This design was run with modified .lib files in place of the original ASAP7 PDK's. Gate delays, capacitances and power were changed (see the excerpt below), so these are not the results of the original ASAP7. The PDK's .lef, .gds and wire RC files are unchanged.

**src/rtl/packet_byte_framer_pkg.sv**
```systemverilog
// Shared definitions for the packet byte framer: FSM encoding, ASCII
// constants and small helpers used by the framer datapath.
package packet_byte_framer_pkg;

  typedef enum logic [2:0] {
    ST_IDLE    = 3'd0,
    ST_DATA    = 3'd1,
    ST_CSUM_HI = 3'd2,
    ST_CSUM_LO = 3'd3,
    ST_TERM    = 3'd4
  } state_t;

  localparam logic [7:0] ASCII_CR   = 8'h0D;
  localparam logic [7:0] ASCII_ZERO = 8'h30;
  localparam logic [7:0] ASCII_A    = 8'h41;

  // Upper-case ASCII hex digit for one nibble.
  function automatic logic [7:0] nibble_to_ascii(input logic [3:0] nib);
    if (nib < 4'd10) begin
      return ASCII_ZERO + {4'h0, nib};
    end
    return ASCII_A + {4'h0, nib} - 8'd10;
  endfunction

  // Number of whole bytes in a packet of the given bit width.
  function automatic int bytes_in(input int packet_size);
    return packet_size / 8;
  endfunction

endpackage

```
**src/rtl/packet_byte_framer_checksum.sv**
```systemverilog
// Frame checksum: XOR accumulator over the raw packet bytes. Clear has
// priority over accumulate so a new frame can start on a transfer edge.
module packet_byte_framer_checksum (
  input  logic       sysclk,
  input  logic       reset_n,
  input  logic       clear,
  input  logic       en,
  input  logic [7:0] din,
  output logic [7:0] value
);

  logic [7:0] csum_q;
  logic [7:0] csum_d;

  // Next checksum: clear, fold in one byte, or hold.
  always_comb begin
    csum_d = csum_q;
    if (clear) begin
      csum_d = 8'h00;
    end else if (en) begin
      csum_d = csum_q ^ din;
    end
  end

  // Checksum register.
  always_ff @(posedge sysclk or negedge reset_n) begin
    if (!reset_n) begin
      csum_q <= 8'h00;
    end else begin
      csum_q <= csum_d;
    end
  end

  assign value = csum_q;

endmodule

```
**src/rtl/packet_byte_framer.sv**
```systemverilog
// Packet byte framer: serialises a latched packet snapshot MSB first as raw
// bytes or ASCII hex, appends an XOR checksum (and CR in hex mode), and
// counts packets that arrive while a frame is still being sent.
module packet_byte_framer
  import packet_byte_framer_pkg::*;
#(
  parameter int PACKET_SIZE = 256,
  parameter int BINARY      = 0,
  parameter int DROP_WIDTH  = 8
) (
  input  logic                   sysclk,
  input  logic                   reset_n,
  input  logic                   enable,
  input  logic [PACKET_SIZE-1:0] packet,
  input  logic                   packet_strobe,
  output logic [7:0]             tx_byte,
  output logic                   tx_valid,
  input  logic                   tx_ready,
  output logic                   busy,
  output logic                   overrun,
  input  logic                   clear_overrun,
  output logic [DROP_WIDTH-1:0]  drop_count
);

  localparam int NUM_BYTES = bytes_in(PACKET_SIZE);
  localparam int IW        = $clog2(PACKET_SIZE / 4) + 1;
  localparam logic [IW-1:0] LAST_IDX =
    (BINARY != 0) ? IW'(NUM_BYTES - 1) : IW'(2 * NUM_BYTES - 1);

  state_t                  state_q, state_d;
  logic [IW-1:0]           index_q, index_d;
  logic [PACKET_SIZE-1:0]  shadow_q, shadow_d;
  logic                    tx_valid_q, tx_valid_d;
  logic                    overrun_q, overrun_d;
  logic [DROP_WIDTH-1:0]   drop_q, drop_d;

  logic                    csum_clear;
  logic                    csum_en;
  logic [7:0]              csum_value;
  logic [IW+2:0]           shamt;
  logic [7:0]              data_byte;
  logic [7:0]              tx_byte_c;
  logic                    xfer;
  logic                    frame_done;
  logic                    accept;
  logic                    drop;

  // The index counts bytes in binary mode and nibbles in hex mode; shifting
  // by it puts the current element in the top bits. In hex mode, at an even
  // nibble index the top byte is exactly the raw byte being checksummed.
  assign shamt     = (BINARY != 0) ? {index_q, 3'b000} : {1'b0, index_q, 2'b00};
  assign data_byte = 8'((shadow_q << shamt) >> (PACKET_SIZE - 8));

  packet_byte_framer_checksum u_checksum (
    .sysclk  (sysclk),
    .reset_n (reset_n),
    .clear   (csum_clear),
    .en      (csum_en),
    .din     (data_byte),
    .value   (csum_value)
  );

  // Byte offered to the transmitter, derived from state so it is stable
  // for as long as the state/index hold during a stall.
  always_comb begin
    tx_byte_c = 8'h00;
    if (tx_valid_q) begin
      case (state_q)
        ST_DATA:    tx_byte_c = (BINARY != 0) ? data_byte : nibble_to_ascii(data_byte[7:4]);
        ST_CSUM_HI: tx_byte_c = nibble_to_ascii(csum_value[7:4]);
        ST_CSUM_LO: tx_byte_c = (BINARY != 0) ? csum_value : nibble_to_ascii(csum_value[3:0]);
        ST_TERM:    tx_byte_c = ASCII_CR;
        default:    tx_byte_c = 8'h00;
      endcase
    end
  end

  // Next-state, handshake, packet accept/drop and overrun bookkeeping.
  always_comb begin
    state_d    = state_q;
    index_d    = index_q;
    shadow_d   = shadow_q;
    tx_valid_d = tx_valid_q;
    overrun_d  = overrun_q;
    drop_d     = drop_q;
    csum_clear = 1'b0;
    csum_en    = 1'b0;
    frame_done = 1'b0;
    xfer       = tx_valid_q && tx_ready;

    case (state_q)
      ST_IDLE: begin
      end
      ST_DATA: begin
        if (!tx_valid_q) begin
          tx_valid_d = 1'b1;
        end else if (xfer) begin
          csum_en = (BINARY != 0) || !index_q[0];
          if (index_q == LAST_IDX) begin
            state_d = (BINARY != 0) ? ST_CSUM_LO : ST_CSUM_HI;
          end else begin
            index_d = index_q + IW'(1);
          end
        end
      end
      ST_CSUM_HI: begin
        if (xfer) state_d = ST_CSUM_LO;
      end
      ST_CSUM_LO: begin
        if (xfer) begin
          if (BINARY != 0) frame_done = 1'b1;
          else             state_d    = ST_TERM;
        end
      end
      ST_TERM: begin
        if (xfer) frame_done = 1'b1;
      end
      default: state_d = ST_IDLE;
    endcase

    if (frame_done) begin
      state_d    = ST_IDLE;
      tx_valid_d = 1'b0;
      index_d    = '0;
    end

    // A strobe coinciding with the last transfer starts the next frame
    // directly; any other strobe during a frame is a drop.
    accept = enable && packet_strobe && ((state_q == ST_IDLE) || frame_done);
    drop   = enable && packet_strobe && (state_q != ST_IDLE) && !frame_done;

    if (accept) begin
      shadow_d   = packet;
      csum_clear = 1'b1;
      index_d    = '0;
      state_d    = ST_DATA;
      tx_valid_d = 1'b0;
    end

    if (!enable) begin
      state_d    = ST_IDLE;
      tx_valid_d = 1'b0;
      index_d    = '0;
    end

    if (clear_overrun) begin
      overrun_d = 1'b0;
      drop_d    = '0;
    end
    if (drop) begin
      overrun_d = 1'b1;
      if (clear_overrun) begin
        drop_d = DROP_WIDTH'(1);
      end else if (drop_q != {DROP_WIDTH{1'b1}}) begin
        drop_d = drop_q + DROP_WIDTH'(1);
      end
    end
  end

  // State and datapath registers.
  always_ff @(posedge sysclk or negedge reset_n) begin
    if (!reset_n) begin
      state_q    <= ST_IDLE;
      index_q    <= '0;
      shadow_q   <= '0;
      tx_valid_q <= 1'b0;
      overrun_q  <= 1'b0;
      drop_q     <= '0;
    end else begin
      state_q    <= state_d;
      index_q    <= index_d;
      shadow_q   <= shadow_d;
      tx_valid_q <= tx_valid_d;
      overrun_q  <= overrun_d;
      drop_q     <= drop_d;
    end
  end

  assign tx_byte    = tx_byte_c;
  assign tx_valid   = tx_valid_q;
  assign busy       = (state_q != ST_IDLE);
  assign overrun    = overrun_q;
  assign drop_count = drop_q;

endmodule

```
**config.mk**
```make
export PLATFORM = asap7
export DESIGN_NAME = packet_byte_framer
export DESIGN_NICKNAME = d
export VERILOG_FILES = /design/src/rtl/packet_byte_framer_pkg.sv /design/src/rtl/packet_byte_framer_checksum.sv /design/src/rtl/packet_byte_framer.sv
export SDC_FILE = /design/constraint.sdc
export NUM_CORES = 1
export LEC_CHECK = 0
export BC_NLDM_LIB_FILES = /design/modified/asap7sc7p5t_AO_RVT_FF_nldm_211120.lib /design/modified/asap7sc7p5t_INVBUF_RVT_FF_nldm_220122.lib /design/modified/asap7sc7p5t_OA_RVT_FF_nldm_211120.lib /design/modified/asap7sc7p5t_SIMPLE_RVT_FF_nldm_211120.lib /design/modified/asap7sc7p5t_SEQ_RVT_FF_nldm_220123.lib
export BUFFER_PORTS_ARGS = -buffer_cell BUFx2_ASAP7_75t_R
export CAP_MARGIN = 10
export CORE_MARGIN = 2.5
export CORE_UTILIZATION = 55
export CORNER = BC
export DETAILED_ROUTE_END_ITERATION = 6
export GPL_ROUTABILITY_DRIVEN = 0
export PLACE_DENSITY_LB_ADDON = 0.15
export SYNTH_ARGS = -nofsm -noshare
export SYNTH_HDL_FRONTEND = slang
export SYNTH_SLANG_ARGS = --single-unit
```
**constraint.sdc**
```tcl
# times in ps, capacitances in fF
create_clock -name sysclk -period 870 [get_ports sysclk]
set_clock_uncertainty 20 [all_clocks]
set_input_delay 174 -clock sysclk [delete_from_list [all_inputs] [get_ports sysclk]]
set_output_delay 174 -clock sysclk [all_outputs]
set_load 2 [all_outputs]
```
**asap7_excerpts/config.mk**
```make
# Excerpt of asap7/config.mk
# The design's config.mk overrides what is set with ?=.
export DONT_USE_CELLS          = *x1p*_ASAP7* *xp*_ASAP7*
export DONT_USE_CELLS          += SDF* ICG*
export MIN_ROUTING_LAYER       ?= M2
export MIN_CLK_ROUTING_LAYER   ?= M4
export MAX_ROUTING_LAYER       ?= M7
```
**asap7_excerpts/tech.lef**
```lef
# Excerpt of asap7/lef/asap7_tech_1x_201209.lef
LAYER M1
  TYPE ROUTING ;
  DIRECTION VERTICAL ;
  PITCH 0.036 ;
  WIDTH 0.018 ;
END M1
LAYER M2
  TYPE ROUTING ;
  DIRECTION HORIZONTAL ;
  WIDTH 0.018 ;
  PITCH 0.045 0.036 ;
END M2
LAYER M3
  TYPE ROUTING ;
  DIRECTION VERTICAL ;
  PITCH 0.036 ;
  WIDTH 0.018 ;
END M3
LAYER M4
  TYPE ROUTING ;
  DIRECTION HORIZONTAL ;
  PITCH 0.048 ;
  WIDTH 0.024 ;
END M4
LAYER M5
  TYPE ROUTING ;
  DIRECTION VERTICAL ;
  PITCH 0.048 ;
  WIDTH 0.024 ;
END M5
LAYER M6
  TYPE ROUTING ;
  DIRECTION HORIZONTAL ;
  PITCH 0.064 ;
  WIDTH 0.032 ;
END M6
LAYER M7
  TYPE ROUTING ;
  DIRECTION VERTICAL ;
  PITCH 0.064 ;
  WIDTH 0.032 ;
  TYPE ROUTING ;
  DIRECTION VERTICAL ;
END M7
# Excerpt of asap7/lef/asap7sc7p5t_28_R_1x_220121a.lef
SITE asap7sc7p5t
  CLASS CORE ;
  SIZE 0.054 BY 0.270 ;
END asap7sc7p5t
```
**asap7_excerpts/setRC.tcl**
```tcl
# Excerpt of asap7/setRC.tcl
# kohm/um and fF/um, for estimates until the routed wires are extracted.
set_layer_rc -layer M2 -resistance 4.62311E-02 -capacitance 1.84542E-01
set_layer_rc -layer M3 -resistance 3.63251E-02 -capacitance 1.53955E-01
set_layer_rc -layer M4 -resistance 2.03083E-02 -capacitance 1.89434E-01
set_layer_rc -layer M5 -resistance 1.93005E-02 -capacitance 1.71593E-01
set_layer_rc -layer M6 -resistance 1.18619E-02 -capacitance 1.76146E-01
set_layer_rc -layer M7 -resistance 1.25311E-02 -capacitance 1.47030E-01
set_wire_rc -signal -resistance 3.23151E-02 -capacitance 1.73323E-01
set_wire_rc -clock -resistance 5.13971E-02 -capacitance 1.44549E-01
```
**asap7_excerpts/modified/cells.lib**
```liberty
/* modified .lib (not the original values) */
/* Excerpt of the modified library that the flow read. Cells: for some kinds of gate, the type with
   the most total area after synthesis (run 1). Some cells of the worst setup path after layout (run
   1) are included. Some of that path's arcs have their delay table, with only the index points near
   the path's slews and loads. Where several tables fit an arc's edges, the slowest sets its delay;
   tables that set no delay on this path are left out. Further tables are examples, with their first
   few index points only. Units and nominal conditions, the same in each file, are given once. Other
   cells, attributes and tables are omitted. */
/* /design/modified/asap7sc7p5t_AO_RVT_FF_nldm_211120.lib (modified) */
library (asap7sc7p5t_AO_RVT_FF_nldm_211120) {
  delay_model : table_lookup;
  capacitive_load_unit (1,ff);
  leakage_power_unit : "1pW";
  time_unit : "1ps";
  voltage_unit : "1V";
  input_threshold_pct_fall : 50;
  input_threshold_pct_rise : 50;
  nom_voltage : 0.77;
  output_threshold_pct_fall : 50;
  output_threshold_pct_rise : 50;
  slew_lower_threshold_pct_fall : 10;
  slew_lower_threshold_pct_rise : 10;
  slew_upper_threshold_pct_fall : 90;
  slew_upper_threshold_pct_rise : 90;
  lu_table_template (delay_template_7x7_x1) {
    variable_1 : input_net_transition;
    variable_2 : total_output_net_capacitance;
  }
  power_lut_template (power_template_7x7_x1) {
    variable_1 : input_transition_time;
    variable_2 : total_output_net_capacitance;
  }
  cell (AO21x1_ASAP7_75t_R) {
    area : 0.08748;
    leakage_power () {
      value : 43.468;
    }
    pin (Y) {
      direction : output;
      function : "(A1 * A2) + (B)";
      internal_power () {
        related_pin : "B";
        when : "(!A1 * !A2)";
        rise_power (power_template_7x7_x1) {
          index_1 ("5, 10, 20");
          index_2 ("0.72, 1.44, 2.88");
          values ( \
            "0.200546, 0.209981, 0.218163", \
            "0.190917, 0.19868, 0.207149", \
            "0.185279, 0.192316, 0.20126" \
          );
        }
      }
    }
    pin (A1) {
      direction : input;
      capacitance : 0.576607;
    }
    pin (A2) {
      direction : input;
      capacitance : 0.589781;
    }
    pin (B) {
      direction : input;
      capacitance : 0.590051;
    }
  }
  cell (AO222x2_ASAP7_75t_R) {
    area : 0.17496;
    pin (Y) {
      direction : output;
      function : "(A1 * A2) + (B1 * B2) + (C1 * C2)";
      timing () {
        related_pin : "B2";
        timing_sense : positive_unate;
        timing_type : combinational;
        when : "(A1 * !A2 * B1 * C1 * !C2)";
        cell_fall (delay_template_7x7_x1) {
          index_1 ("5, 10");
          index_2 ("1.44, 2.88, 5.76");
          values ( \
            "19.4516, 21.4636, 24.6479", \
            "20.212, 22.2242, 25.4045" \
          );
        }
      }
    }
    pin (A1) {
      direction : input;
      capacitance : 0.569168;
    }
    pin (A2) {
      direction : input;
      capacitance : 0.537424;
    }
    pin (B1) {
      direction : input;
      capacitance : 0.565601;
    }
    pin (B2) {
      direction : input;
      capacitance : 0.522438;
    }
    pin (C1) {
      direction : input;
      capacitance : 0.606698;
    }
    pin (C2) {
      direction : input;
      capacitance : 0.566698;
    }
  }
}
/* /design/modified/asap7sc7p5t_INVBUF_RVT_FF_nldm_220122.lib (modified) */
library (asap7sc7p5t_INVBUF_RVT_FF_nldm_211120) {
  lu_table_template (delay_template_7x7_x1) {
    variable_1 : input_net_transition;
    variable_2 : total_output_net_capacitance;
  }
  cell (BUFx2_ASAP7_75t_R) {
    area : 0.0729;
    leakage_power () {
      value : 44.3591;
    }
    pin (Y) {
      direction : output;
      function : "A";
    }
    pin (A) {
      direction : input;
      capacitance : 0.490486;
    }
  }
  cell (BUFx3_ASAP7_75t_R) {
    area : 0.08748;
    pin (Y) {
      direction : output;
      function : "A";
      timing () {
        related_pin : "A";
        timing_sense : positive_unate;
        timing_type : combinational;
        cell_fall (delay_template_7x7_x1) {
          index_1 ("40, 80, 160, 320");
          index_2 ("23.04, 46.08");
          values ( \
            "32.4497, 46.945", \
            "38.0806, 52.6092", \
            "45.9241, 60.3528", \
            "57.5226, 71.9748" \
          );
        }
      }
    }
    pin (A) {
      direction : input;
      capacitance : 0.589486;
    }
  }
  cell (INVx1_ASAP7_75t_R) {
    area : 0.04374;
    leakage_power () {
      value : 22.179;
    }
    pin (Y) {
      direction : output;
      function : "!A";
      timing () {
        related_pin : "A";
        timing_sense : negative_unate;
        timing_type : combinational;
        cell_rise (delay_template_7x7_x1) {
          index_1 ("5, 10");
          index_2 ("0.72, 1.44, 2.88");
          values ( \
            "2.83143, 3.90805, 6.01623", \
            "3.63719, 4.82483, 6.92351" \
          );
        }
      }
    }
    pin (A) {
      direction : input;
      capacitance : 0.55381;
    }
  }
}
/* /design/modified/asap7sc7p5t_OA_RVT_FF_nldm_211120.lib (modified) */
library (asap7sc7p5t_OA_RVT_FF_nldm_211120) {
  lu_table_template (delay_template_7x7_x1) {
    variable_1 : input_net_transition;
    variable_2 : total_output_net_capacitance;
  }
  cell (OA211x2_ASAP7_75t_R) {
    area : 0.11664;
    leakage_power () {
      value : 73.6129;
    }
    pin (Y) {
      direction : output;
      function : "(A1 * B * C) + (A2 * B * C)";
      timing () {
        related_pin : "A1";
        timing_sense : positive_unate;
        timing_type : combinational;
        cell_fall (delay_template_7x7_x1) {
          index_1 ("10, 20");
          index_2 ("2.88, 5.76");
          values ( \
            "25.1325, 29.4926", \
            "27.1854, 31.5337" \
          );
        }
      }
    }
    pin (A1) {
      direction : input;
      capacitance : 0.568224;
    }
    pin (A2) {
      direction : input;
      capacitance : 0.59894;
    }
    pin (B) {
      direction : input;
      capacitance : 0.458868;
    }
    pin (C) {
      direction : input;
      capacitance : 0.469624;
    }
  }
  cell (OA21x2_ASAP7_75t_R) {
    area : 0.10206;
    pin (Y) {
      direction : output;
      function : "(A1 * B) + (A2 * B)";
      timing () {
        related_pin : "A1";
        timing_sense : positive_unate;
        timing_type : combinational;
        cell_fall (delay_template_7x7_x1) {
          index_1 ("5, 10");
          index_2 ("1.44, 2.88");
          values ( \
            "16.3092, 18.6954", \
            "17.3334, 19.7147" \
          );
        }
      }
    }
    pin (A1) {
      direction : input;
      capacitance : 0.649275;
    }
    pin (A2) {
      direction : input;
      capacitance : 0.680915;
    }
    pin (B) {
      direction : input;
      capacitance : 0.668137;
    }
  }
}
/* /design/modified/asap7sc7p5t_SIMPLE_RVT_FF_nldm_211120.lib (modified) */
library (asap7sc7p5t_SIMPLE_RVT_FF_nldm_250407) {
  lu_table_template (delay_template_7x7) {
    variable_1 : input_net_transition;
    variable_2 : total_output_net_capacitance;
  }
  power_lut_template (power_template_7x7) {
    variable_1 : input_transition_time;
    variable_2 : total_output_net_capacitance;
  }
  cell (AND2x2_ASAP7_75t_R) {
    area : 0.08748;
    cell_leakage_power : 68.5421;
    leakage_power () {
      value : 68.5421;
    }
    pin (Y) {
      direction : output;
      function : "(A * B)";
      internal_power () {
        related_pin : "B";
        rise_power (power_template_7x7) {
          index_1 ("5, 10");
          index_2 ("1.44, 2.88, 5.76");
          values ( \
            "0.947057, 0.978683, 1.00912", \
            "0.932737, 0.960381, 0.993901" \
          );
        }
      }
    }
    pin (A) {
      direction : input;
      capacitance : 0.593803;
    }
    pin (B) {
      direction : input;
      capacitance : 0.605862;
    }
  }
  cell (AND3x1_ASAP7_75t_R) {
    area : 0.08748;
    pin (Y) {
      direction : output;
      function : "(A * B * C)";
      timing () {
        related_pin : "B";
        timing_sense : positive_unate;
        timing_type : combinational;
        cell_fall (delay_template_7x7) {
          index_1 ("10, 20, 40");
          index_2 ("0.72, 1.44, 2.88");
          values ( \
            "8.74629, 10.0957, 12.5542", \
            "10.6149, 11.9979, 14.4862", \
            "13.1777, 14.6117, 17.1357" \
          );
        }
      }
    }
    pin (A) {
      direction : input;
      capacitance : 0.685988;
    }
    pin (B) {
      direction : input;
      capacitance : 0.643069;
    }
    pin (C) {
      direction : input;
      capacitance : 0.677688;
    }
  }
  cell (NAND2x1_ASAP7_75t_R) {
    area : 0.08748;
    cell_leakage_power : 46.0044;
    leakage_power () {
      value : 46.0044;
    }
    pin (Y) {
      direction : output;
      function : "(!A) + (!B)";
      timing () {
        related_pin : "A";
        timing_sense : negative_unate;
        timing_type : combinational;
        cell_rise (delay_template_7x7) {
          index_1 ("5, 10");
          index_2 ("0.72, 1.44, 2.88");
          values ( \
            "6.5917, 8.29362, 11.6019", \
            "7.98488, 9.69697, 13.0278" \
          );
        }
      }
    }
    pin (A) {
      direction : input;
      capacitance : 1.02503;
    }
    pin (B) {
      direction : input;
      capacitance : 1.02652;
    }
  }
  cell (NOR2x1_ASAP7_75t_R) {
    area : 0.08748;
    cell_leakage_power : 27.9825;
    leakage_power () {
      value : 27.9825;
    }
    pin (Y) {
      direction : output;
      function : "(!A * !B)";
      timing () {
        related_pin : "A";
        timing_sense : negative_unate;
        timing_type : combinational;
        cell_rise (delay_template_7x7) {
          index_1 ("5, 10, 20");
          index_2 ("0.72, 1.44, 2.88");
          values ( \
            "5.01103, 6.40619, 9.13493", \
            "5.91112, 7.35081, 10.0932", \
            "7.07073, 8.78723, 11.8345" \
          );
        }
      }
    }
    pin (A) {
      direction : input;
      capacitance : 0.893341;
    }
    pin (B) {
      direction : input;
      capacitance : 0.905436;
    }
  }
  cell (OR2x2_ASAP7_75t_R) {
    area : 0.08748;
    pin (Y) {
      direction : output;
      function : "(A) + (B)";
      timing () {
        related_pin : "A";
        timing_sense : positive_unate;
        timing_type : combinational;
        cell_fall (delay_template_7x7) {
          index_1 ("10, 20");
          index_2 ("1.44, 2.88");
          values ( \
            "18.3403, 20.869", \
            "20.6422, 23.172" \
          );
        }
      }
    }
    pin (A) {
      direction : input;
      capacitance : 0.67746;
    }
    pin (B) {
      direction : input;
      capacitance : 0.67501;
    }
  }
  cell (OR3x1_ASAP7_75t_R) {
    area : 0.08748;
    cell_leakage_power : 42.956;
    leakage_power () {
      value : 42.956;
    }
    pin (Y) {
      direction : output;
      function : "(A) + (B) + (C)";
    }
    pin (A) {
      direction : input;
      capacitance : 0.77136;
    }
    pin (B) {
      direction : input;
      capacitance : 0.723561;
    }
    pin (C) {
      direction : input;
      capacitance : 0.762596;
    }
  }
  cell (TIEHIx1_ASAP7_75t_R) {
    area : 0.04374;
    cell_leakage_power : 0.328641;
    leakage_power () {
      value : 0.328641;
    }
    pin (H) {
      direction : output;
      function : "1";
    }
  }
  cell (XNOR2x2_ASAP7_75t_R) {
    area : 0.16038;
    cell_leakage_power : 103.425;
    leakage_power () {
      value : 103.425;
    }
    pin (Y) {
      direction : output;
      function : "(A * B) + (!A * !B)";
      timing () {
        related_pin : "A";
        timing_sense : non_unate;
        timing_type : combinational;
        cell_rise (delay_template_7x7) {
          index_1 ("5, 10, 20");
          index_2 ("1.44, 2.88, 5.76");
          values ( \
            "12.0265, 13.3416, 15.7026", \
            "12.6966, 14.0148, 16.3735", \
            "13.8695, 15.186, 17.5508" \
          );
        }
      }
    }
    pin (A) {
      direction : input;
      capacitance : 1.158;
    }
    pin (B) {
      direction : input;
      capacitance : 1.08534;
    }
  }
}
/* /design/modified/asap7sc7p5t_SEQ_RVT_FF_nldm_220123.lib (modified) */
library (asap7sc7p5t_SEQ_RVT_FF_nldm_220123) {
  lu_table_template (delay_template_7x7) {
    variable_1 : input_net_transition;
    variable_2 : total_output_net_capacitance;
  }
  power_lut_template (passive_power_template_7x1) {
    variable_1 : input_transition_time;
  }
  cell (DFFASRHQNx1_ASAP7_75t_R) {
    area : 0.37908;
    leakage_power () {
      value : 133.47;
    }
    pin (QN) {
      direction : output;
      function : "IQN";
      timing () {
        related_pin : "CLK";
        timing_sense : non_unate;
        timing_type : rising_edge;
        cell_fall (delay_template_7x7) {
          index_1 ("5, 10, 20");
          index_2 ("11.52, 23.04, 46.08");
          values ( \
            "38.8399, 53.8155, 82.7566", \
            "39.6685, 54.6313, 83.5618", \
            "41.1818, 56.1416, 85.0543" \
          );
        }
      }
    }
    pin (CLK) {
      direction : input;
      capacitance : 0.588688;
      internal_power () {
        when : "(!D * !RESETN * !SETN * !QN)";
        rise_power (passive_power_template_7x1) {
          index_1 ("5, 10, 20");
          values ( \
            "0.34119, 0.336253, 0.331471" \
          );
        }
      }
    }
    pin (D) {
      direction : input;
      capacitance : 0.729412;
    }
    pin (RESETN) {
      direction : input;
      capacitance : 0.939404;
    }
    pin (SETN) {
      direction : input;
      capacitance : 1.36242;
    }
    ff (IQN,IQNN) {
      clear : "!SETN";
      clocked_on : "CLK";
      next_state : "!D";
      preset : "!RESETN";
    }
  }
}
```
# results with the modified .lib
# [Cells and area after synthesis (run 1), for the excerpt's cell types]
[synth_cells_by_type] cell_type="DFFASRHQNx1" count=284 total_area_um2=107.659
[synth_cells_by_type] cell_type="AO21x1" count=386 total_area_um2=33.767
[synth_cells_by_type] cell_type="AND2x2" count=247 total_area_um2=21.608
[synth_cells_by_type] cell_type="OA211x2" count=161 total_area_um2=18.779
[synth_cells_by_type] cell_type="NAND2x1" count=161 total_area_um2=14.084
[synth_cells_by_type] cell_type="NOR2x1" count=130 total_area_um2=11.372
[synth_cells_by_type] cell_type="BUFx2" count=142 total_area_um2=10.352
[synth_cells_by_type] cell_type="OR3x1" count=101 total_area_um2=8.835
[synth_cells_by_type] cell_type="INVx1" count=175 total_area_um2=7.654
[synth_cells_by_type] cell_type="AND3x1" count=58 total_area_um2=5.074
[synth_cells_by_type] cell_type="OA21x2" count=23 total_area_um2=2.347
[synth_cells_by_type] cell_type="OR2x2" count=24 total_area_um2=2.100
[synth_cells_by_type] cell_type="XNOR2x2" count=10 total_area_um2=1.604
[synth_cells_by_type] cell_type="AO222x2" count=7 total_area_um2=1.225
[synth_cells_by_type] cell_type="BUFx3" count=13 total_area_um2=1.137
[synth_cells_by_type] cell_type="TIEHIx1" count=1 total_area_um2=0.044
[synth_cells_by_type] cell_type="other types (24)" count=110 total_area_um2=14.667
[synth_cells_by_type] cell_type="total" count=2033 total_area_um2=262.309

# [Slew, load and delay along the final worst setup path (run 1)]
# Extracted parasitics: loads include the wires, and delays are computed at the effective capacitance, not at the whole load.
[layout_launch] path_kind="register -> output" launch_clock_arrival_ps=54.9
[layout_path_arcs] cell_type="DFFASRHQNx1" pins="CLK->QN" edge_in_out="rise->fall" wire_delay_in_ps=0.0 in_slew_ps=14.7 fanout=35 load_fF=27.00 cell_delay_ps=56.0 t_out_ps=110.9
[layout_path_arcs] cell_type="BUFx3" pins="A->Y" edge_in_out="fall->fall" wire_delay_in_ps=1.1 in_slew_ps=84.1 fanout=57 load_fF=43.17 cell_delay_ps=33.4 t_out_ps=145.4
[layout_path_arcs] cell_type="OA211x2" pins="C->Y" edge_in_out="fall->fall" wire_delay_in_ps=32.5 in_slew_ps=117.4 fanout=1 load_fF=0.81 cell_delay_ps=55.6 t_out_ps=233.5
[layout_path_arcs] cell_type="OR3x1" pins="C->Y" edge_in_out="fall->fall" wire_delay_in_ps=0.0 in_slew_ps=12.2 fanout=1 load_fF=0.58 cell_delay_ps=21.1 t_out_ps=254.6
[layout_path_arcs] cell_type="OA211x2" pins="B->Y" edge_in_out="fall->fall" wire_delay_in_ps=0.0 in_slew_ps=9.9 fanout=1 load_fF=0.77 cell_delay_ps=24.8 t_out_ps=279.4
[layout_path_arcs] cell_type="OR2x2" pins="A->Y" edge_in_out="fall->fall" wire_delay_in_ps=0.1 in_slew_ps=11.8 fanout=1 load_fF=0.67 cell_delay_ps=17.4 t_out_ps=296.9
[layout_path_arcs] cell_type="AO222x2" pins="B2->Y" edge_in_out="fall->fall" wire_delay_in_ps=0.1 in_slew_ps=6.3 fanout=5 load_fF=5.73 cell_delay_ps=23.8 t_out_ps=320.7
[layout_path_arcs] cell_type="OA211x2" pins="A1->Y" edge_in_out="fall->fall" wire_delay_in_ps=2.2 in_slew_ps=16.8 fanout=4 load_fF=3.76 cell_delay_ps=27.7 t_out_ps=350.6
[layout_path_arcs] cell_type="AND3x1" pins="B->Y" edge_in_out="fall->fall" wire_delay_in_ps=0.3 in_slew_ps=16.8 fanout=1 load_fF=0.69 cell_delay_ps=9.9 t_out_ps=360.9
[layout_path_arcs] cell_type="OA21x2" pins="A1->Y" edge_in_out="fall->fall" wire_delay_in_ps=0.0 in_slew_ps=4.6 fanout=1 load_fF=0.54 cell_delay_ps=14.7 t_out_ps=375.6
[layout_path_arcs] cell_type="BUFx2" pins="A->Y" edge_in_out="fall->fall" wire_delay_in_ps=0.0 in_slew_ps=5.6 fanout=1 load_fF=2.36 cell_delay_ps=12.0 t_out_ps=387.6
[layout_path_end] t_arrival_ps=388.0 t_required_ps=676.0 slack_ps=288.0

# results with the modified .lib
==> summary.txt, run 1 <==
Timing
  – Hold Violations, Final: 0
  – RSZ-0062 raised after global routing: no
  – Final setup viols: 0
  – Max-slew violation count: between 50 and 60
  – Period utilisation layout: 66.9%
  – Fmax: approximately 1.7 GHz
  – TNS Setup: 0 ps
  – Slew headroom: -18.9%
  – Period minus WS final: 582 ps
  – Final worst setup slack: between 200 and 300 ps
  – Worst-Margin Slew: ~380 ps

Layout
  – Share of cells above drive strength 1: about a third
  – Final nets: between 2k and 3k
  – Area grow syn2layout: 13.8%
  – Ant diodes: 0
  – Filler-free cell count of the finished design: around 2.6k

Floorplanning
  – Row cnt: 80
  – Die width: between 20 and 30 µm
  – Io pins: 281
  – Starting density of the core: between 50% and 60%
  – Core area: about 470 µm²
  – Die Y-Extent: roughly 27 µm
  – Die ar.: between 700 and 800 µm²

Detailed routing
  – M2 Routed Length: between 2 and 2.5 mm
  – Post-DR wirelength/cell: around 2.7 µm
  – Post-route DRC: 0
  – Iter 0 DRT Violations: 728
  – Drt first pass iters: 4
  – Vias per inst: 7.77
  – Top routing layer in use: M6
  – WL M3: 3.23 mm
  – M4 Routed Length: 1.07 mm
  – Total Routed Length: 7.15 mm
  – Vias: 20.5k
  – Post-route ant nets: 0

Worst setup path
  – Register-to-Register Path Depth: 10
  – Worst setup EP type: output port
  – CP max FO: between 50 and 60
  – Req. time, crit path: between 600 and 700 ps
  – Critical setup path kind: register to output port
  – Critical Path Start Type: register
  – CP Data Arrival Time: roughly 390 ps

Clocking
  – Worst-skew pair later-pin latency: 56 ps
  – CTS Buf Count: 20
  – Clock tree sinks: ~280
  – Clock tree buffer depth: 3
  – Root buf cell: BUFx8
  – CTS resizes: 0
  – CTS tree: done
  – Worst-path clk slew: 15 ps
  – Hold_buf cts: 0
  – Number of post-CTS setup repair buffers: 0
  – CTS HTree Levels: 1

Power and ir drop
  – Leak: roughly 100 nW
  – VDD IR-drop max: approximately 6 mV
  – Pwr Density: about 13000 nW/µm²
  – Total power: between 3 and 4 mW

Synthesis
  – Top cell type by total area after synthesis: DFFASRHQNx1
  – Mapped Avg Cell Area: approximately 0.13 µm²
  – Sequential area share after synthesis: 41.0%
  – FF+latch count, synth: about 280
  – Most frequent cell after synthesis: AO21x1
  – Synth top area share: 41.0%
  – Library cells used by synthesis: 40
  – Asr flop ratio synth: 100%
  – Synth warn: 1
  – Top cells by area, synth: DFFASRHQNx1 (41%), AO21x1 (13%), AND2x2 (8.2%), OA211x2 (7.2%), NAND2x1 (5.4%)
  – Post-Syn Area: approximately 260 µm²
  – Commonest cells in the synthesized netlist: AO21x1 (386), DFFASRHQNx1 (284), AND2x2 (247)
  – Primary FF master, synth: DFFASRHQNx1
  – Gate Count Post-Synth: 2033

Global route
  – Vias in the first global route: approximately 18k
  – Pin count of the biggest net entering global routing: ~150
  – Gr ovfl total: 0
  – First-pass GRT wire length: about 11 mm
  – GR Util All Layers: 11.4%

Hold path
  – Hold depth: 1
  – Hold Crit Class: register to register

Placed design
  – Pre-CTS WS: approximately 350 ps
  – Placed Instances: about 2.6k
  – Port Buffers: between 200 and 300
  – Detail Placement HPWL: 5.19 mm

Status
  – Violated checks: max-slew violations
  – Status: finished, violations left

Flow run
  – Max_cap viols: 0
==> power breakdown <==
part / total (mW) / switching (mW) / internal [mW]
combinational: 2.03 / 0.686 / 1.35
clock: 0.709 / 0.208 / 0.501
sequential: 1.02 / 0.209 / 0.812
total: 3.76 / 1.10 / 2.66
==> cells in the final DEF, fill, tap and decap left out, types with 9 or more instances in the layout <==
master	count
AND3x1	58
AO221x1	9
OR2x2	24
AND2x2	247
AO22x1	12
BUFx2	278
XNOR2x2	10
OAI21x1	13
DFFASRHQNx1	284
TIEHIx1	284
AO21x1	386
BUFx16f	21
NOR2x1	129
AO32x1	17
INVx1	175
OA211x2	161
OA21x2	23
BUFx3	9
OR3x1	101
NAND2x1	161
==> flip-flops by register name, indices dropped and copies added (netlist names) <==
name / flops
u_checksum.value: 8
drop_count: 8
shadow_q: 256
index_q: 7
overrun: 1
state_q: 3
tx_valid: 1
==> layer usage <==
metal  vias up  GRT usage [%]
M7           -              0
M1        7442              -
M3        1623           21.2
M4         248           5.00
M2       11153           25.2
M6           0              0
M5           4           4.58
==> worst max-delay path, stage by stage, from the launching register on <==
cell and delay, ps:
DFFASRHQNx1 56, BUFx3 33, OA211x2 56, OR3x1 21
OA211x2 25, OR2x2 17, AO222x2 24, OA211x2 28
AND3x1 10, OA21x2 15, BUFx2 12
==> kinds of logic (layout without fill, tap and decap cells) <==
logic type	Yosys count	in the layout	synth area share, %
compound gates	656	656	25.5
xor+xnor	11	11	0.673
simple gates	733	733	24.5
buf+inv	347	506	8.22
other cells	2	285	0.0334
flops	284	284	41.0
==> final cells by class <==
class                           count  area [µm²]
Tap cell                          160        4.67
Inverter                          177        7.77
Sequential cell                   284         108
Timing Repair Buffer              295        22.8
Clock inverter                      4       0.962
Tie cell                          285        12.5
Fill cell                        2610         172
Multi-Input combinational cell   1400         133
Clock buffer                       30        9.13
==> per-stage QoR <==
stage	cell area (µm²)	util [%]	hold slack, ps
2_1_floorplan	275	-	1.40
3_3_place_gp	287	61.2	2.37
3_5_place_dp	287	61.2	3.07
4_1_cts	298	63.3	3.01
5_1_grt	299	63.5	3.64
6_report	299	63.5	2.74
==> worst paths after layout <==
path	from	endpoint	slack [ps]
min in group asynchronous	reset_n	drop_count[7]$_DFF_PN0_	109
worst min-delay path	drop_count[7]$_DFF_PN0_	drop_count[6]$_DFF_PN0_	3
worst max-delay path	index_q[1]$_DFFE_PN0P_	tx_byte[6]	288
worst max register to register	index_q[0]$_DFFE_PN0P_	u_checksum.value[1]$_DFFE_PN0P_	495
max in group asynchronous	reset_n	shadow_q[208]$_DFFE_PN0P_	521
worst min register to register	drop_count[7]$_DFF_PN0_	drop_count[6]$_DFF_PN0_	3
No activity file was read; power rests on OpenSTA's default activity.
==> inputs of run 2 (changes only) <==
ABC_AREA = 1   (was not set)
clock period = 560 ps   (was 870 ps; I/O delays follow)
# results with the modified .lib
==> run 2 against run 1 <==
The flow still finishes with violations (max-slew violations). Critical path type unchanged. Sequential cell count unchanged. Setup slack lost 270 ps. Power is 41% higher. Die area up 7.1%. Synthesized area increased by 8.8%. Clock-buffer cell count decreased by 2. Via count increased by 9.3%. Critical endpoint is now tx_byte[4]. Non-clock buffer count up 9. Critical path depth increased by 4. Largest power group unchanged. Sequential power is 44% higher. Cell count is 8.9% higher.
==> summary.txt, run 2 <==
Worst setup path
  – CP max FO: 88 (+54%)
  – Critical Path Start Type: register
  – Critical Path Max Stage Delay: 55 ps (about the same)
  – Req. time, crit path: 428 ps (-248 ps)
  – Crit-path cells: BUFx6f -> NOR2x2 -> BUFx6f -> AOI21x1 -> NAND3x1 -> NAND2x1 -> AOI21x1 -> NAND2x1 -> AOI21x1 -> INVx1 -> AOI21x1 -> NOR2x1 -> OA21x2 -> BUFx2
  – Most used cell, CP: AOI21x1
  – Slowest-stage cell, CP: NOR2x2
  – Crit path buffers/inverters: 4 (+2)
  – Worst setup EP type: output port
  – CP Data Arrival Time: 406 ps (+18 ps)
  – CP delay by family, top: simple AND/OR/NAND/NOR gates
  – Critical setup path kind: register to output port

Floorplanning
  – Io pins: 281 (unchanged)
  – Row cnt: 83 (+3.8%)
  – Die width: 27.8 µm (+3.5%)
  – Die Y-Extent: 27.8 µm (+3.5%)
  – Die ar.: 772 µm² (+7.1%)
  – Starting density of the core: 56.0% (+0.20 points)
  – Core area: 509 µm² (+8.4%)

Detailed routing
  – Iter 0 DRT Violations: 785 (+7.8%)
  – Post-DR wirelength/cell: 2.76 µm (+1.7%)
  – Vias: 22.4k (+9.3%)
  – Vias per inst: 7.80 (+0.38%)
  – Total Routed Length: 7.92 mm (+11%)
  – Post-route DRC: 0 (unchanged)
  – Drt first pass iters: 4 (unchanged)
  – Post-route ant nets: 0 (unchanged)

Layout
  – Ant diodes: 0 (unchanged)
  – Share of cells above drive strength 1: 17.5% (-15 points)
  – Most flops, register: shadow_q
  – Leading cell type in the layout, fill and taps excluded: INVx1
  – Most frequent cells in the layout: INVx1 (357), AO21x1 (292), DFFASRHQNx1 (284), TIEHIx1 (284), BUFx2 (278)
  – Filler-free cell count of the finished design: 2870 (+8.9%)
  – Final nets: 2953 (+8.4%)
  – Max FFs per register: 256 (unchanged)
  – Area grow syn2layout: 12.0%
  – # fillers: 2780 (+6.5%)

Synthesis
  – Commonest cells in the synthesized netlist: INVx1 (357), AO21x1 (292), DFFASRHQNx1 (284)
  – Asr flop ratio synth: 100% (unchanged)
  – Top cells by area, synth: DFFASRHQNx1 (38%), AOI21x1 (9.6%), AO21x1 (9.0%), AND3x1 (7.8%), NAND2x1 (5.9%)
  – Sequential area share after synthesis: 37.7% (-3.3 points)
  – Gate Count Post-Synth: 2268 (+12%)
  – Library cells used by synthesis: 35 (-13%)
  – Post-Syn Area: 285 µm² (+8.8%)
  – FF+latch count, synth: 284 (unchanged)
  – Synth top area share: 37.7% (-3.3 points)
  – Most frequent cell after synthesis: INVx1
  – Primary FF master, synth: DFFASRHQNx1
  – Top cell type by total area after synthesis: DFFASRHQNx1
  – Synth warn: 1 (unchanged)
  – Mapped Avg Cell Area: 0.126 µm² (-2.5%)

Power and ir drop
  – VDD IR-drop max: 6.65 mV (+13%)
  – Pwr Density: 16600 nW/µm² (+32%)
  – Leak: 95.8 nW (-4.7%)

Clocking
  – CTS Buf Count: 20 (unchanged)
  – Clock tree buffer depth: 3 (unchanged)
  – Hold_buf cts: 0 (unchanged)
  – CTS tree: done
  – Worst-skew pair later-pin latency: 56 ps (about the same)
  – Number of post-CTS setup repair buffers: 0 (unchanged)
  – Clock tree sinks: 284 (unchanged)
  – CTS resizes: 0 (unchanged)
  – Worst-path clk slew: 14 ps (about the same)
  – Root buf cell: BUFx8
  – CTS HTree Levels: 1 (unchanged)

Placed design
  – Placed Instances: 2832 (+9.0%)
  – Pre-CTS WS: 147 ps (-206 ps)
  – Detail Placement HPWL: 5.84 mm (+13%)
  – Port Buffers: 279 (unchanged)

Global route
  – Pin count of the biggest net entering global routing: 133 (-14%)
  – Vias in the first global route: 19.9k (+9.2%)
  – First-pass GRT wire length: 11.7 mm (+11%)
  – GR Util All Layers: 12.0% (+0.62 points)
  – Gr ovfl total: 0 (unchanged)

Timing
  – Period minus WS final: 538 ps
  – Hold Violations, Final: 0 (unchanged)
  – Slew headroom: -3.25% (+16 points)
  – Final setup viols: 0 (unchanged)
  – RSZ-0062 raised after global routing: no
  – Period utilisation layout: 96.1%
  – Worst-Margin Slew: 330 ps (-50.0 ps)
  – TNS Setup: 0 ps (unchanged)
  – Fmax: approximately 1.9 GHz
  – Final worst setup slack: 22.0 ps (-266 ps)
  – Max-slew violation count: 30 (-49%)

Flow run
  – Max_cap viols: 0 (unchanged)

Status
  – Status: finished, violations left
  – Violated checks: max-slew violations

Hold path
  – Hold Crit Class: register to register
[run 2: worst register-to-register path, delay by kind of cell, from the launching register on]
| kind | cells | stage delay, ps |
|---|---|---|
| simple gates | 8 | 186 |
| buf+inv | 2 | 59 |
| flops | 1 | 26 |
| compound gates | 2 | 59 |
[run 2: cells by family (layout without fill, tap and decap cells)]
| logic type | Yosys count | count (layout) | synth area share, % |
|---|---|---|---|
| compound gates | 785 | 785 | 30.6 |
| simple gates | 646 | 646 | 20.4 |
| buf+inv | 548 | 701 | 11.1 |
| flops | 284 | 284 | 37.7 |
| xor+xnor | 3 | 3 | 0.169 |
| other cells | 2 | 285 | 0.0307 |
[run 2: final cells by class]
cell class | instances | area, µm² | share of cell area [%]
Sequential cell | 284 | 108 | 33.7
Clock inverter | 7 | 0.802 | 0.251
Tap cell | 166 | 4.84 | 1.51
Timing Repair Buffer | 304 | 24.4 | 7.65
Multi-Input combinational cell | 1434 | 146 | 45.7
Clock buffer | 28 | 7.41 | 2.32
Tie cell | 285 | 12.5 | 3.90
Inverter | 362 | 15.9 | 4.99
[run 2: final timing paths]
path,start,end,slack [ps],cells past startpoint
max,index_q[1]$_DFFE_PN0P_,tx_byte[4],22,14
min,drop_count[4]$_DFF_PN0_,drop_count[4]$_DFF_PN0_,3,1
max reg2reg,index_q[1]$_DFFE_PN0P_,u_checksum.value[5]$_DFFE_PN0P_,201,12
min reg2reg,drop_count[4]$_DFF_PN0_,drop_count[4]$_DFF_PN0_,3,1
max in group asynchronous,reset_n,shadow_q[153]$_DFFE_PN0P_,346,3
min in group asynchronous,reset_n,shadow_q[241]$_DFFE_PN0P_,50,1
[run 2: per-stage QoR]
stage	util (%)	cell area [µm²]	hold WS [ps]	total power [mW]
after floorplan	-	298	1.34	4.06
after detailed placement	60.9	310	2.47	4.30
final	62.7	320	2.54	5.30
after CTS	62.5	319	2.56	5.23
after global placement	60.8	310	2.17	4.27
after global routing	62.7	320	3.28	5.42
[run 2: where the power goes]
group / internal (mW) / leakage (nW) / switching, mW
Clock: 0.621 / 4.20 / 0.318
Combinational: 1.47 / 69.1 / 1.42
Sequential: 1.25 / 22.5 / 0.217
Total: 3.35 / 95.8 / 1.96
[run 2: metal layers]
layer	vias up	routed length [µm]	track usage, %
M1	8056	-	-
M2	12339	2500	25.8
M3	1723	3890	24.6
M4	257	1060	4.09
M5	6	468	4.03
M6	0	0	0
M7	-	0	0
==> inputs of run 3 (changes only) <==
CORE_UTILIZATION = 54   (was 55)
clock period = 480 ps   (was 560 ps; I/O delays follow)
# results with the modified .lib
==> run 3 against run 2 <==
The flow still finishes with violations (max-slew violations). Clock-buffer cell count stayed put. Wire length barely moved. Sequential power grew 17%. Largest power group unchanged.
==> summary.txt, run 3 (same netlist as run 2, synthesis figures left out) <==
Layout
  – Ant diodes: 0 (unchanged)
  – Max FFs per register: 256 (unchanged)
  – Share of cells above drive strength 1: 17.6% (+0.12 points)
  – Final nets: 2958 (+0.17%)
  – Area grow syn2layout: 12.2%
  – Final core utilization: 61.6% (-1.1 points)
  – # fillers: 2938 (+5.7%)
  – Most frequent cells in the layout: INVx1 (357), AO21x1 (292), DFFASRHQNx1 (284), TIEHIx1 (284), BUFx2 (278)
  – Leading cell type in the layout, fill and taps excluded: INVx1
  – Filler-free cell count of the finished design: 2876 (+0.21%)
  – Most flops, register: shadow_q

Hold path
  – Hold Crit Class: register to register

Clocking
  – CTS resizes: 0 (unchanged)
  – CTS Buf Count: 20 (unchanged)
  – Root buf cell: BUFx8
  – Worst-path clk slew: 11 ps (-3 ps)
  – Clock tree buffer depth: 3 (unchanged)
  – CTS tree: done
  – Hold_buf cts: 0 (unchanged)
  – CTS HTree Levels: 1 (unchanged)
  – Clock tree sinks: 284 (unchanged)
  – Number of post-CTS setup repair buffers: 0 (unchanged)
  – Worst-skew pair later-pin latency: 56 ps (about the same)

Placed design
  – Detail Placement HPWL: 5.86 mm (+0.33%)
  – Port Buffers: 279 (unchanged)
  – Placed Instances: 2841 (+0.32%)

Worst setup path
  – Critical Path Start Type: register
  – Req. time, crit path: 364 ps (-64 ps)
  – CP delay by family, top: simple AND/OR/NAND/NOR gates
  – Crit-path cells: INVx3 -> NAND2x1 -> BUFx3 -> NOR2x1 -> NOR2x1 -> NAND2x1 -> NAND2x1 -> AOI21x1 -> NAND2x1 -> AOI21x1 -> INVx1 -> AOI21x1 -> NOR2x1 -> OA21x2 -> BUFx2
  – Critical setup path kind: register to output port
  – Slowest-stage cell, CP: NAND2x1
  – CP max FO: 32 (-64%)
  – Worst setup EP type: output port
  – Critical Path Max Stage Delay: 45 ps (-10 ps)
  – Crit path buffers/inverters: 4 (unchanged)
  – Most used cell, CP: NAND2x1
  – CP Data Arrival Time: 314 ps (-92 ps)

Power and ir drop
  – VDD IR-drop max: 7.16 mV (+7.6%)
  – Pwr Density: 19400 nW/µm² (+17%)
  – Leak: 95.8 nW (about the same)
  – Total power: 6.22 mW (+17%)

Detailed routing
  – Vias per inst: 7.76 (-0.51%)
  – Post-DR wirelength/cell: 2.76 µm (-0.12%)
  – Total Routed Length: 7.92 mm (about the same)
  – Post-route DRC: 0 (unchanged)
  – Drt first pass iters: 4 (unchanged)
  – Post-route ant nets: 0 (unchanged)
  – Vias: 22.3k (-0.30%)
  – Iter 0 DRT Violations: 644 (-18%)

Floorplanning
  – Row cnt: 84 (+1.2%)
  – Die Y-Extent: 28.0 µm (+0.76%)
  – Core area: 519 µm² (+1.9%)
  – Die ar.: 783 µm² (+1.5%)
  – Starting density of the core: 54.9% (-1.1 points)
  – Die width: 28.0 µm (+0.76%)
  – Io pins: 281 (unchanged)

Global route
  – First-pass GRT wire length: 11.7 mm (+0.30%)
  – Gr ovfl total: 0 (unchanged)
  – Vias in the first global route: 19.6k (-1.1%)
  – Pin count of the biggest net entering global routing: 116 (-13%)
  – GR Util All Layers: 11.7% (-0.25 points)

Status
  – Violated checks: max-slew violations
  – Status: finished, violations left

Timing
  – Hold Violations, Final: 0 (unchanged)
  – Worst-Margin Slew: 340 ps (+9.86 ps)
  – Period utilisation layout: between 80% and 90%
  – Period minus WS final: between 400 and 500 ps
  – TNS Setup: 0 ps (unchanged)
  – Final setup viols: 0 (unchanged)
  – Max-slew violation count: 47 (+57%)
  – Slew headroom: -6.33% (-3.1 points)
  – RSZ-0062 raised after global routing: no
  – Fmax: roughly 2.3 GHz

Flow run
  – Max_cap viols: 0 (unchanged)
-- run 3: final cells by class --
| class | instances | area [µm²] | share of cell area (%) |
|---|---|---|---|
| multi-input combinational | 1434 | 146 | 45.6 |
| sequential | 284 | 108 | 33.6 |
| timing repair buffer | 309 | 24.4 | 7.63 |
| inverter | 362 | 15.9 | 4.98 |
| tie | 285 | 12.5 | 3.90 |
| clock buffer | 28 | 8.11 | 2.53 |
| tap | 168 | 4.90 | 1.53 |
| clock inverter | 6 | 0.525 | 0.164 |
-- run 3: metrics by stage --
step	hold slack, ps	worst slack [ps]	cell area [µm²]
6_report	2.56	50.3	320
3_3_place_gp	2.08	124	311
5_1_grt	3.28	41.8	320
3_5_place_dp	2.88	120	311
4_1_cts	2.97	64.8	320
2_1_floorplan	1.34	200	298
-- run 3: power breakdown --
group,switching (mW),total (mW),internal [mW]
combinational,1.64,3.34,1.70
clock,0.367,1.16,0.797
sequential,0.256,1.72,1.46
total,2.27,6.22,3.96
-- run 3: worst paths after layout --
| path | start | end | slack (ps) | cells past startpoint |
|---|---|---|---|---|
| setup / recovery | index_q[1]$_DFFE_PN0P_ | tx_byte[4] | 50 | 15 |
| hold / removal | drop_count[4]$_DFF_PN0_ | drop_count[4]$_DFF_PN0_ | 3 | 1 |
| setup reg to reg | state_q[2]$_DFFE_PN0P_ | shadow_q[61]$_DFFE_PN0P_ | 193 | 7 |
| hold reg to reg | drop_count[4]$_DFF_PN0_ | drop_count[4]$_DFF_PN0_ | 3 | 1 |
| max in group asynchronous | reset_n | shadow_q[139]$_DFFE_PN0P_ | 291 | 3 |
| min in group asynchronous | reset_n | shadow_q[252]$_DFFE_PN0P_ | 34 | 1 |
-- run 3: layer usage --
| metal | GRT usage, % | vias up | share of wire [%] | wire [µm] |
|---|---|---|---|---|
| M1 | - | 8065 | - | - |
| M2 | 25.3 | 12323 | 33 | 2580 |
| M3 | 23.6 | 1673 | 49 | 3850 |
| M4 | 3.83 | 251 | 13 | 993 |
| M5 | 4.50 | 2 | 6.3 | 500 |
| M6 | 0 | 0 | 0 | 0 |
| M7 | 0 | - | 0 | 0 |
